### config.mk
export PLATFORM = asap7
export DESIGN_NAME = dot_sched
export DESIGN_NICKNAME = d
export VERILOG_FILES = /design/src/rtl/dot_sched.sv
export SDC_FILE = /design/constraint.sdc
export NUM_CORES = 1
export LEC_CHECK = 0
export ABC_AREA = 1
export BUFFER_PORTS_ARGS = -buffer_cell BUFx3_ASAP7_75t_R
export CORE_ASPECT_RATIO = 0.75
export CORE_MARGIN = 1.2
export CORE_UTILIZATION = 41
export CORNER = WC
export CTS_CLUSTER_SIZE = 25
export DETAILED_ROUTE_END_ITERATION = 8
export PLACE_DENSITY_LB_ADDON = 0.08
export SYNTH_ARGS = -nofsm -noshare
export SYNTH_HDL_FRONTEND = slang
export SYNTH_SLANG_ARGS = --single-unit
### constraint.sdc
# times in ps, capacitances in fF
create_clock -name clock -period 510 [get_ports clock]
set_clock_uncertainty 5 [all_clocks]
set_input_delay 51 -clock clock [delete_from_list [all_inputs] [get_ports clock]]
set_output_delay 51 -clock clock [all_outputs]
set_load 2 [all_outputs]
### src/rtl/dot_sched.sv
// rtl/dot_sched.sv - round-robin scheduler sharing one pipelined dot datapath among requesters
// Optional feature macro: DOT_SCHED_PERF_EN adds saturating perf_jobs / perf_beats counters.
module dot_sched #(
  parameter int NREQ = 4,
  parameter int W    = 8,
  parameter int LAT  = 2,
  localparam int IDW = $clog2(NREQ)
) (
  input  logic              clock,
  input  logic              reset,
  input  logic [NREQ-1:0]   req_valid,
  input  logic [NREQ-1:0]   req_last,
  output logic [NREQ-1:0]   req_ready,
  input  logic [NREQ*W-1:0] req_bias,
  input  logic [NREQ*W-1:0] req_a,
  input  logic [NREQ*W-1:0] req_b,
  input  logic [NREQ*W-1:0] req_c,
  input  logic [NREQ*W-1:0] req_d,
  output logic              dot_en,
  output logic [W-1:0]      dot_bias,
  output logic [W-1:0]      dot_a,
  output logic [W-1:0]      dot_b,
  output logic [W-1:0]      dot_c,
  output logic [W-1:0]      dot_d,
  input  logic [W-1:0]      dot_y,
  output logic              res_valid,
  input  logic              res_ready,
  output logic [IDW-1:0]    res_id,
  output logic [W-1:0]      res_data
`ifdef DOT_SCHED_PERF_EN
  ,
  output logic [15:0]       perf_jobs,
  output logic [15:0]       perf_beats
`endif
);

  // Drain counter only needs to hold LAT-1.
  localparam int CW = (LAT > 1) ? $clog2(LAT) : 1;

  typedef enum logic [1:0] {
    IDLE  = 2'd0,
    ISSUE = 2'd1,
    DRAIN = 2'd2,
    RESP  = 2'd3
  } state_t;

  state_t          state;
  state_t          state_next;
  logic [IDW-1:0]  g;
  logic [IDW-1:0]  rr_ptr;
  logic [IDW-1:0]  g_succ;
  logic [IDW-1:0]  pick;
  logic            pick_found;
  logic            first_beat;
  logic [CW-1:0]   cnt;
  logic            accept;
  logic            accept_last;
  logic            res_done;
  int              idx;

  // Handshake qualifiers shared by the FSM, datapath registers and counters.
  assign accept      = (state == ISSUE) && req_valid[g];
  assign accept_last = accept && req_last[g];
  assign res_done    = (state == RESP) && res_ready;
  assign g_succ      = (g == IDW'(NREQ - 1)) ? '0 : g + 1'b1;

  // Round-robin search: first valid requester at or after rr_ptr, wrapping.
  always_comb begin
    pick_found = 1'b0;
    pick       = '0;
    idx        = 0;
    for (int k = 0; k < NREQ; k++) begin
      idx = int'(rr_ptr) + k;
      if (idx >= NREQ) begin
        idx = idx - NREQ;
      end
      if (!pick_found && req_valid[idx]) begin
        pick_found = 1'b1;
        pick       = IDW'(idx);
      end
    end
  end

  // State register.
  always_ff @(posedge clock) begin
    if (reset) begin
      state <= IDLE;
    end else begin
      state <= state_next;
    end
  end

  // Next-state logic.
  always_comb begin
    state_next = state;
    case (state)
      IDLE:    if (pick_found)       state_next = ISSUE;
      ISSUE:   if (accept_last)      state_next = DRAIN;
      DRAIN:   if (cnt == '0)        state_next = RESP;
      RESP:    if (res_ready)        state_next = IDLE;
      default:                       state_next = IDLE;
    endcase
  end

  // Outputs: only ISSUE drives the datapath; a bubble issues zeros so the sum is unchanged.
  always_comb begin
    req_ready = '0;
    dot_en    = 1'b0;
    dot_bias  = '0;
    dot_a     = '0;
    dot_b     = '0;
    dot_c     = '0;
    dot_d     = '0;
    res_valid = (state == RESP);
    if (state == ISSUE) begin
      req_ready[g] = req_valid[g];
      dot_en       = 1'b1;
      if (req_valid[g]) begin
        dot_bias = first_beat ? req_bias[g*W +: W] : '0;
        dot_a    = req_a[g*W +: W];
        dot_b    = req_b[g*W +: W];
        dot_c    = req_c[g*W +: W];
        dot_d    = req_d[g*W +: W];
      end
    end
  end

  // Grant, first-beat flag, drain counter, result capture and round-robin pointer.
  always_ff @(posedge clock) begin
    if (reset) begin
      g          <= '0;
      rr_ptr     <= '0;
      first_beat <= 1'b0;
      cnt        <= '0;
      res_data   <= '0;
      res_id     <= '0;
    end else begin
      case (state)
        IDLE: begin
          if (pick_found) begin
            g          <= pick;
            first_beat <= 1'b1;
          end
        end
        ISSUE: begin
          if (accept) begin
            first_beat <= 1'b0;
            if (req_last[g]) begin
              cnt <= CW'(LAT - 1);
            end
          end
        end
        DRAIN: begin
          if (cnt == '0) begin
            res_data <= dot_y;
            res_id   <= g;
          end else begin
            cnt <= cnt - 1'b1;
          end
        end
        RESP: begin
          if (res_done) begin
            rr_ptr <= g_succ;
          end
        end
        default: ;
      endcase
    end
  end

`ifdef DOT_SCHED_PERF_EN
  // Saturating counters of completed jobs and accepted beats.
  always_ff @(posedge clock) begin
    if (reset) begin
      perf_jobs  <= '0;
      perf_beats <= '0;
    end else begin
      if (res_done && (perf_jobs != 16'hFFFF)) begin
        perf_jobs <= perf_jobs + 16'd1;
      end
      if (accept && (perf_beats != 16'hFFFF)) begin
        perf_beats <= perf_beats + 16'd1;
      end
    end
  end
`endif

endmodule

; ---- After elaboration in Yosys (flattened, before gate mapping)
; Index checks and enable logic that the tools add are counted.
[op_classes]
n_reduce_logical = 19
n_eq_ne = 10
n_shift = 5
n_addsub = 9
order_cmp = 10
muxes = 56
bitwise = 2
[op_table]
columns = op, n
row1 = $shiftx 32x6->8, 5
row2 = $lt 32x4->1 const B, 4
row3 = $mux 32, 4
row4 = $mux 8, 11
row5 = $mux 1, 21
row6 = $mux 2, 9
row7 = $bmux 1 s2, 6
row8 = $sub 3x3->4 const B, 3
row9 = $ge 3x3->1 const B, 3
row10 = $ne 2x2->1 const B, 4
row11 = $pmux 2 s4, 1
row12 = $logic_and 1x1->1, 7
row13 = $add 2x2->3 const B, 2
row14 = $eq 2x2->1 const B, 3
row15 = $reduce_and 2->1, 3
row16 = $reduce_and 3->1, 2
row17 = $and 4x4->4, 1
row18 = $mux 4, 1
row19 = $ne 2x1->1 const B, 2
row20 = $pmux 1 s2, 2
row21 = $reduce_and 4->1, 1
row22 = $reduce_bool 2->1, 2
row23 = $sub 2x3->4 const B, 1
row24 = $add 2x1->3 const B, 1
row25 = other kinds (10), 12
[word_totals]
elab_cells = 118
inputBits = 179
out_inout_bits = 56
register_bits = 18

; ---- Longest topological paths before layout
; Gate-level depths: netlist of run 1.
[logic_depth]
word_depth = 17
mapped_depth = 11
depth_no_buf = 10

; ---- Worst setup path after synthesis of run 1
; No wires, ideal clock.
[synth_timing]
kind = reg-to-output
startpoint = register g[0]
endpoint = output port dot_a[0]
path_stages_with_launch = 9
required_ps = 454.0
path_buffers = 3
slack_ps = 96.6
arrival_ps = 357.4
path_cell_list = DFFHQNx1 BUFx12f INVx4 NOR2x2 AO22x1 OA21x2 BUFx6f BUFx3 OA21x2
[synth_via]
elab_chain_len = 4
elab_cells_between_ends = 5
cone_classes = shift (1) / mux (4)
[synth_rtl]
columns = item, line_no
row1 = "start, declared", 49  ; logic [IDW-1:0] g;
row2 = "start signal, assigned", 141  ; g <= pick;
row3 = branches (longest 2 deep; another with $shiftx 32x6->8), --
row4 = $mux 8 (*), 118  ; if (req_valid[g]) begin
row5 = $mux 8 (*), 115  ; if (state == ISSUE) begin
row6 = "end, declared", 21  ; output logic [W-1:0] dot_a,
; Mark *: on every way between the ends. The select of a mux whose other input is x is not followed.

; ---- Final worst setup path of run 1
[layout_timing]
startpoint = register g[0]
endpoint = output port req_ready[0]
[layout_via]
elab_chain_len = 6
elab_cells_between_ends = 9
cone_classes = order compare (2) / mux (5) / bitwise (1) / reduce/logical (1)
[layout_rtl]
columns = item, line_no
row1 = $lt 2x3->1 (implied by the code) / $ge 2x1->1 (equally long branches), 116  ; req_ready[g] = req_valid[g];
row2 = $logic_and 1x1->1 (implied by the code), 116
row3 = $mux 1 (implied by the code), 116
row4 = $demux 1 s2, 116
row5 = $and 4x4->4 (no source line) (*), --
row6 = $mux 4 (*), 115
row7 = "end, declared", 13  ; output logic [NREQ-1:0] req_ready,
; Mark *: on every way between the ends. The rest lies on a longest branch, timed or not. The select of a mux whose other input is x is not followed.

==> flow_metrics.tcl, run 1 <==
set metrics [dict create \
    fin_hold_viols 0 \
    area.sequential_um2 5.28 \
    layoutNonFillerInstCount 582 \
    crit_top_cell "BUFx3" \
    detail_route.wirelength_mm 1.42 \
    antenna_cells 0 \
    lkg_pwr_nw 955 \
    via_count 4045 \
    totalPowerFinal_uw 179 \
    wl_per_cell_um 2.43 \
    maximum_clock_frequency_ghz 1.95 \
    placement.io_buffers 234 \
    switchingPower_uw 60.6 \
    detail_route.iter0.violations 60 \
    cts_buffers 3 \
    drv.max_cap_violation_count 0 \
    worst_path_largest_cell_delay_ps 128 \
    synthesis.area_per_instance_um2 0.113 \
    timing.final.crit_period_ps 513 \
    gpl.final_weighted_congestion 0.591 \
    synthTopCellsByArea "AO22x1 (30%), DFFHQNx1 (15%), OA21x2 (10%), BUFx2 (8.2%), OA211x2 (6.6%)" \
    fin_ws_ps -2.51 \
    synth.largest_area_cell "AO22x1" \
    layout_commonest_cell "BUFx3" \
    floorplan.io_pins 235 \
    drt.antenna.violating_nets 0 \
    p_clk_frac 0.118 \
    worstPathMaxFanout 5 \
    synth.yosys.warnings 1 \
    cellInternalPower_uw 118 \
    power_frac_comb 0.655 \
    grt_first_pass_wirelength_mm 2.08 \
    hold-path-cell-count 3 \
    synth-seq-area-share 0.148 \
    unique_cell_type_count_in_the_yosys_netlist 28 \
    first_global_vias 3848 \
    cell_with_the_biggest_individual_delay_on_the_critical_path "DFFHQNx2" \
    share_seq_of_total_power 0.226 \
    clock_tree_buf_depth 2 \
    ys.flop_type "DFFHQNx1" \
    die_outline_area_um2 137 \
    vias_per_cell 6.95 \
    synthDominantCellAreaShare 0.303 \
    final_count_of_negative_setup_slack_endpoints 2 \
    cts_root_buffer "BUFx4" \
    number_of_iterations_in_the_first_detailed_routing_pass 4 \
    h-tree-depth 1 \
    failing_checks "negative setup slack" \
    half_perimeter_wire_length_after_placement_mm 1.15 \
    maximum_number_of_pins_on_one_net_before_global_route_repair 44 \
    timing_worst_slew_pin_value_ps 249 \
    pwr_density_cell_nw_per_um2 3060 \
    synthCells 314 \
    tritoncts_clock_tree "built" \
    post_route_cells_drive_above_1_share 0.635 \
    maxSlewViolCount 0 \
    post-route-drc-count 0 \
    setup-tns-final_ps -3.72 \
    worst_skew_pair.late_latency_ps 73 \
    synth_async_sr_flop_share 0 \
    dp.cells 568 \
    fp.coreArea_um2 83.7 \
    reg2regPathDepth 7 \
    cts.sink_count 18 \
    std_cell_rows 29 \
    floorplan.initialDensity 0.424 \
    setup_slack_after_placement_ps 27.1 \
    cp-start-kind "register" \
    cells_traversed_along_the_worst_timing_path "AND2x4, AO22x2, OA21x2, BUFx3, AND2x2, BUFx3" \
    finish.net_count 704 \
    cp.arrival_ps 457 \
    synth_seq_cells 18 \
    global_route.usage.total 0.118 \
    power.share.switching 0.338 \
    postLayoutCoreUtil 0.698 \
    min-delay-path-class "in -> reg" \
    timing_worst_setup_path_type "reg -> out" \
    clock_pin_slew_on_the_worst_setup_and_hold_paths_ps 31 \
    finalCritPeriodShare 1.00 \
    multi_input_gate_area_um2 25.1 \
    rsz0062_at_grt "yes" \
    layout_common_cells "BUFx3 (199), AO22x1 (80), BUFx6f (40)" \
    irDropWorstVdd_uv 2090 \
    status "finished with violations" \
    critPathCaptureType "output port" \
    fp.dieW_um 13.1 \
    filler_cell_count 475 \
    area_growth_pct 64.8 \
    grt_overflow 0 \
    slew-limit-headroom 0.221 \
    critical_path_required_ps 454 \
    fp.dieH_um 10.5 \
    synthesis.area_um2 35.5 \
    syn-num-nets 493 \
]
[layer usage]
metal | up-vias | global-route usage | wire length [µm]
M2 | 1952 | 0.221 | 445
M1 | 1556 | - | -
M3 | 377 | 0.188 | 523
M5 | 2 | 0.0842 | 185
M4 | 158 | 0.0977 | 261
M6 | 0 | 0 | 0
M7 | - | 0 | 0
[state kept, by name, summed over array words and instances (netlist names)]
name,flops
first_beat,1
res_id,2
res_data,8
g,2
state,2
cnt,1
rr_ptr,2
[worst max-delay path: cells and delay by family (launching register included)]
family / cells / cell delay [ps]
simple gates: 2 / 78
compound gates: 2 / 102
buf+inv: 2 / 73
flops: 1 / 128
[what timing repair did]
item | 4_1_cts | 5_1_grt
setup endpoints to repair | 44 | 44
hold buffers | 1 | 0
pin swaps | 2 | 0
gates cloned | 1 | 3
endpoints found under the hold margin | 3 | 0
resized for setup | 17 | 47
setup buffers | 4 | 1
[through the flow]
| step | hold slack (ps) | cell area [µm²] |
|---|---|---|
| after global routing | 9.16 | 58.5 |
| final | 10.5 | 58.5 |
| after CTS | 9.58 | 55.9 |
| after detailed placement | 72.2 | 54.5 |
| after floorplan | 37.3 | 35.5 |
| after global placement | 71.9 | 54.5 |
[kinds of logic after synthesis]
logic type                share of synthesized area
AOI/OAI and AO/OA                             0.546
buffers and inverters                         0.151
and+or+nand+nor                               0.146
DFF                                           0.148
xor gates and xnor gates                    0.00904
[path summary, 6_finish.rpt]
check | start | endpoint | slack, ps
worst max register to register | rr_ptr[0] | first_beat | 75
worst max-delay path | g[0] | req_ready[0] | -3
worst min register to register | cnt | cnt | 106
worst min-delay path | res_ready | state[0] | 10
[cells in the mapped netlist (2+ instances only)]
library cell   n
OAI21x1        7
AND3x1         3
NAND2x1       23
AO21x1         4
AOI211x1       2
BUFx6f         3
OA21x2        35
INVx4          2
NOR2x1        14
AO22x1        82
INVx1         30
AOI21x1        9
AND2x2         7
OA211x2       20
NOR2x2         3
BUFx2         40
BUFx3          2
DFFHQNx1      18
[power groups by stage]
| stage | Clock (mW) | Combinational (mW) | Sequential [mW] |
|---|---|---|---|
| after floorplan | 0 | 0.0674 | 0.0406 |
| after global placement | 0 | 0.104 | 0.0420 |
| after detailed placement | 0 | 0.104 | 0.0420 |
| after CTS | 0.0213 | 0.109 | 0.0405 |
| after global routing | 0.0223 | 0.123 | 0.0408 |
| final | 0.0212 | 0.117 | 0.0406 |
[final cells by class]
cell class | instances | share of cell area
Sequential cell | 18 | 0.0903
Timing Repair Buffer | 250 | 0.417
Tap cell | 58 | 0.0289
Inverter | 33 | 0.0267
Multi-Input combinational cell | 219 | 0.429
Clock buffer | 4 | 0.00723
(Power assumes the default switching activity.)
==> run 2: changes to the inputs <==
Settings changed: PLACE_DENSITY from default to 0.86, PLACE_DENSITY_LB_ADDON 0.08 to default.
==> run 2 against run 1 <==
Net effect: flip-flop and latch count did not move; clock-buffer cell count did not move; total power rose by 0.54%; maximum frequency rose by 0.60%; die area did not move; the flow now finishes without violations.
==> flow_metrics.tcl, run 2 (synthesis gave the netlist of run 1 again) <==
set metrics [dict create \
    status "finished clean" \
    totalPowerFinal_uw 180 \
    pwr_density_cell_nw_per_um2 3100 \
    p_clk_frac 0.120 \
    clock_pin_slew_on_the_worst_setup_and_hold_paths_ps 31 \
    placement.io_buffers 234 \
    finalCritPeriodShare 0.999 \
    worst_skew_pair.late_latency_ps 73 \
    slew-limit-headroom 0.209 \
    rsz0062_at_grt "yes" \
    cts.sink_count 18 \
    tritoncts_clock_tree "built" \
    switchingPower_uw 62.0 \
    critPathCaptureType "output port" \
    power.share.switching 0.344 \
    drv.max_cap_violation_count 0 \
    area.sequential_um2 5.28 \
    min-delay-path-class "in -> reg" \
    multi_input_gate_area_um2 25.1 \
    cellInternalPower_uw 117 \
    maximum_number_of_pins_on_one_net_before_global_route_repair 44 \
    largest_register_ffs 8 \
    maximum_clock_frequency_ghz 1.96 \
    cp.arrival_ps 453 \
    power_frac_comb 0.658 \
    share_seq_of_total_power 0.222 \
    worstPathMaxFanout 7 \
    registers.top_by_ff_count "res_data" \
    drt.antenna.violating_nets 0 \
    fp.coreArea_um2 83.7 \
    maxSlewViolCount 0 \
    fp.dieW_um 13.1 \
    hold-path-cell-count 3 \
    clock_tree_buf_depth 2 \
    finish.net_count 707 \
    first_global_vias 3886 \
    post-route-drc-count 0 \
    fp.dieH_um 10.5 \
    floorplan.initialDensity 0.424 \
    filler_cell_count 425 \
    post_route_cells_drive_above_1_share 0.638 \
    number_of_iterations_in_the_first_detailed_routing_pass 3 \
    critical_path_required_ps 454 \
    die_outline_area_um2 137 \
    cp-start-kind "register" \
    irDropWorstVdd_uv 1300 \
    cts_buffers 3 \
    fin_hold_viols 0 \
    timing_worst_setup_path_type "reg -> out" \
    via_count 4147 \
    timing_worst_slew_pin_value_ps 253 \
    wl_per_cell_um 2.58 \
    h-tree-depth 1 \
    global_route.usage.total 0.125 \
    area_growth_pct 64.0 \
    floorplan.io_pins 235 \
    half_perimeter_wire_length_after_placement_mm 1.21 \
    whs_ps 9.56 \
    gpl.final_weighted_congestion 0.582 \
    std_cell_rows 29 \
    detail_route.wirelength_mm 1.51 \
    grt_first_pass_wirelength_mm 2.19 \
    wl_m4_um 226 \
    final_count_of_negative_setup_slack_endpoints 0 \
    m2Wirelength_um 445 \
    timing.final.crit_period_ps 509 \
    grt_overflow 0 \
    layout_common_cells "BUFx3 (209), AO22x1 (80), OA21x2 (37)" \
    m3_length_um 648 \
    cts_root_buffer "BUFx4" \
    antenna_cells 0 \
    vias_per_cell 7.09 \
    detail_route.iter0.violations 47 \
    layout_commonest_cell "BUFx3" \
    lkg_pwr_nw 931 \
    reg2regPathDepth 7 \
]
-- run 2: cell count changes in the layout (fill, tap and decap cells not counted), sizes merged --
cell	before	now
BUF	254	257
-- run 2: power by group through the flow --
stage	Combinational (mW)	Clock, mW	Sequential, mW
final	0.119	0.0217	0.0400
after global routing	0.123	0.0230	0.0401
after CTS	0.112	0.0217	0.0399
after detailed placement	0.104	0	0.0420
after global placement	0.104	0	0.0419
after floorplan	0.0674	0	0.0406
-- run 2: layout make-up --
class	instances	share of cell area
inverter	33	0.0268
sequential	18	0.0907
tap	58	0.0291
multi-input combinational	219	0.432
clock buffer	4	0.00727
timing repair buffer	253	0.414
-- run 2: path summary, 6_finish.rpt --
| path | startpoint | endpoint | slack (ps) |
|---|---|---|---|
| min reg2reg | cnt | cnt | 106 |
| min | res_ready | state[0] | 10 |
| max | g[1] | dot_a[7] | 0.5 |
| max reg2reg | rr_ptr[0] | first_beat | 77 |
-- run 2: worst max-delay path, stage by stage (launching register included) --
cell and delay, ps:
DFFHQNx2 115, BUFx3 44, NOR2x2 17, AO22x2 38
OA21x2 61, BUFx6f 43, OA21x2 35, BUFx6f 25
-- run 2: through the flow --
stage          setup WS [ps]   util  std cells  instance area [µm²]  TNS (ps)
2_1_floorplan           96.6      -        314                 35.5         0
3_3_place_gp            24.4  0.651        569                 54.5         0
3_5_place_dp            17.9  0.651        569                 54.5         0
4_1_cts                -3.46  0.675        585                 56.5     -34.5
5_1_grt                -12.3  0.695        585                 58.2      -336
6_report               0.530  0.695        585                 58.2         0
-- run 2: routing by layer --
metal | up-vias | global-route usage | part of all wire
M1 | 1562 | - | -
M2 | 1992 | 0.246 | 0.29
M3 | 417 | 0.233 | 0.43
M4 | 176 | 0.0549 | 0.15
M5 | 0 | 0.0824 | 0.13
M6 | 0 | 0 | 0
M7 | - | 0 | 0
-- run 2: timing repair --
item	4_1_cts	5_1_grt
hold endpoints to repair	3	0
setup buffers	8	0
pin swaps	4	2
setup endpoints to repair	44	41
gates cloned	3	0
hold buffers	1	0
gates resized for setup	20	35
==> run 3: changes to the inputs <==
Settings changed: CORE_UTILIZATION 41 to 45, PLACE_DENSITY 0.86 to 0.92.
Clock period 510 ps to 650 ps, I/O delays scaled along.
==> run 3 against run 2 <==
Net effect: worst setup slack improved by 19 ps; non-clock buffer count decreased by 13; sequential share of layout area increased by 0.58 points; critical path depth decreased by 1; wire length decreased by 4.2%; largest cell class unchanged; register-to-register slack improved by 60 ps; total power decreased by 29%; utilization increased by 3.8 points; critical endpoint is now dot_bias[6]; clock-buffer cell count unchanged.
==> flow_metrics.tcl, run 3 (synthesis gave the netlist of run 1 again) <==
set metrics [dict create \
    status "finished clean" \
    power.share.switching 0.357 \
    share_seq_of_total_power 0.251 \
    startpoint "g[1]" \
    non_filler_cell_area_final_um2 54.5 \
    clock_tree_buf_depth 2 \
    largest_register_ffs 8 \
    h-tree-depth 1 \
    min-delay-path-class "in -> reg" \
    floorplan.io_pins 235 \
    worstPathBufferInverterCount 2 \
    irDropWorstVdd_uv 994 \
    final_count_of_negative_setup_slack_endpoints 0 \
    worst_path_largest_cell_delay_ps 140 \
    registers.top_by_ff_count "res_data" \
    cts_root_buffer "BUFx2" \
    cts.sink_count 18 \
    first_global_vias 3668 \
    maxSlewViolCount 0 \
    critical-path-top-delay-family "compound AO/OA/AOI/OAI gates" \
    cp.arrival_ps 561 \
    timing.critical_path.depth 6 \
    filler_cell_count 404 \
    power_frac_comb 0.639 \
    post-route-drc-count 0 \
    worst_skew_pair.late_latency_ps 69 \
    cell_with_the_biggest_individual_delay_on_the_critical_path "DFFHQNx1" \
    layout_commonest_cell "BUFx3" \
    std_cell_rows 27 \
    vias_per_cell 7.25 \
    totalPowerFinal_uw 128 \
    maximum_clock_frequency_ghz 1.59 \
    worstReg2RegEnd "state[0]" \
    fp.dieW_um 12.7 \
    wl_per_cell_um 2.56 \
    antenna_cells 0 \
    half_perimeter_wire_length_after_placement_mm 1.21 \
    via_count 4105 \
    worstPathMaxFanout 45 \
    layoutNonFillerInstCount 566 \
    rsz0062_at_grt "no" \
    endpoint "dot_bias[6]" \
    floorplan.initialDensity 0.477 \
    layout_common_cells "BUFx3 (234), AO22x1 (82), OA21x2 (35)" \
    cts_buffers 3 \
    p_clk_frac 0.110 \
    worst-r2r-setup-slack_ps 137 \
    dp.cells 561 \
    finish.net_count 692 \
    placement.io_buffers 234 \
    cells_traversed_along_the_worst_timing_path "INVx3, NOR2x2, AO22x1, OA21x2, OA211x2, BUFx3" \
    pwr_density_cell_nw_per_um2 2350 \
    number_of_iterations_in_the_first_detailed_routing_pass 4 \
    setup-tns-final_ps 0 \
    clock_pin_slew_on_the_worst_setup_and_hold_paths_ps 51 \
    post_route_cells_drive_above_1_share 0.621 \
    placement.cell_area_um2 54.1 \
    lkg_pwr_nw 797 \
    reg2regPathDepth 8 \
    maximum_number_of_pins_on_one_net_before_global_route_repair 46 \
    slew-limit-headroom 0.216 \
    switchingPower_uw 45.8 \
    global_route.usage.total 0.129 \
    finalCritPeriodShare 0.970 \
    timing.final.crit_period_ps 631 \
    fin_hold_viols 0 \
    tritoncts_clock_tree "built" \
    postLayoutCoreUtil 0.733 \
    cp-start-kind "register" \
    die_outline_area_um2 128 \
    timing_worst_slew_pin_value_ps 251 \
    critical_path_required_ps 580 \
    grt_overflow 0 \
    postCtsSetupBuffers 0 \
    critPathCaptureType "output port" \
    drv.max_cap_violation_count 0 \
    fp.dieH_um 10.1 \
    gpl.final_weighted_congestion 0.557 \
    area_growth_pct 53.7 \
    detail_route.wirelength_mm 1.45 \
    drt.antenna.violating_nets 0 \
    reg2reg_from "g[1]" \
    timing.hold.worst.start "res_ready" \
    fp.coreArea_um2 74.4 \
    cellInternalPower_uw 81.6 \
    detail_route.iter0.violations 51 \
    grt_first_pass_wirelength_mm 2.08 \
    timing_worst_setup_path_type "reg -> out" \
]
run 3: power groups by stage:
stage	clock network, mW	registers [mW]	logic, mW
6_report	0.0141	0.0322	0.0819
5_1_grt	0.0153	0.0324	0.0853
3_3_place_gp	0	0.0332	0.0807
4_1_cts	0.0143	0.0321	0.0816
2_1_floorplan	0	0.0319	0.0530
3_5_place_dp	0	0.0332	0.0814
run 3: final cells by class:
| type | instances | area (µm²) | share of cell area |
|---|---|---|---|
| multi-input cells | 217 | 24.9 | 0.456 |
| repair buffers | 240 | 20.9 | 0.384 |
| flip-flops and latches | 18 | 5.26 | 0.0965 |
| well taps | 54 | 1.57 | 0.0289 |
| inverters | 33 | 1.56 | 0.0286 |
| clock buffers | 4 | 0.335 | 0.00615 |
run 3: routing by layer:
| layer | vias to the layer above | track usage | share of wire | wire, µm |
|---|---|---|---|---|
| M2 | 1951 | 0.271 | 0.29 | 424 |
| M7 | - | 0 | 0 | 0 |
| M5 | 2 | 0.0819 | 0.14 | 198 |
| M3 | 455 | 0.226 | 0.39 | 572 |
| M1 | 1528 | - | - | - |
| M4 | 167 | 0.0600 | 0.17 | 252 |
| M6 | 2 | 0 | 0 | 0 |
run 3: timing repair:
item / CTS / global route
hold endpoints to repair: 0 / 1
resized for setup: 0 / 1
setup endpoints to repair: 0 / 8
hold buffers: 0 / 1
run 3: through the flow:
stage                     setup WS [ps]  hold WS [ps]
after floorplan                     223          51.3
after global placement              113          87.1
after detailed placement            103          88.1
after CTS                          17.0          3.52
after global routing               1.44          19.4
final                              19.2          23.3
run 3: worst register-to-register path: cells and delay by family, from the launching register on:
family                 cells  stage delay (ps)
AO/OA/AOI/OAI              4              192
flip-flops                 1              140
buffers and inverters      2              109
AND/OR/NAND/NOR            2               48
run 3: worst min-delay path by stage:
stage	cells past startpoint	endpoint	slack [ps]
global route	3	state[0]	19
detailed placement	2	cnt	88
floorplan	1	cnt	51
global placement	2	cnt	87
CTS	2	cnt	4
finish	3	state[0]	23
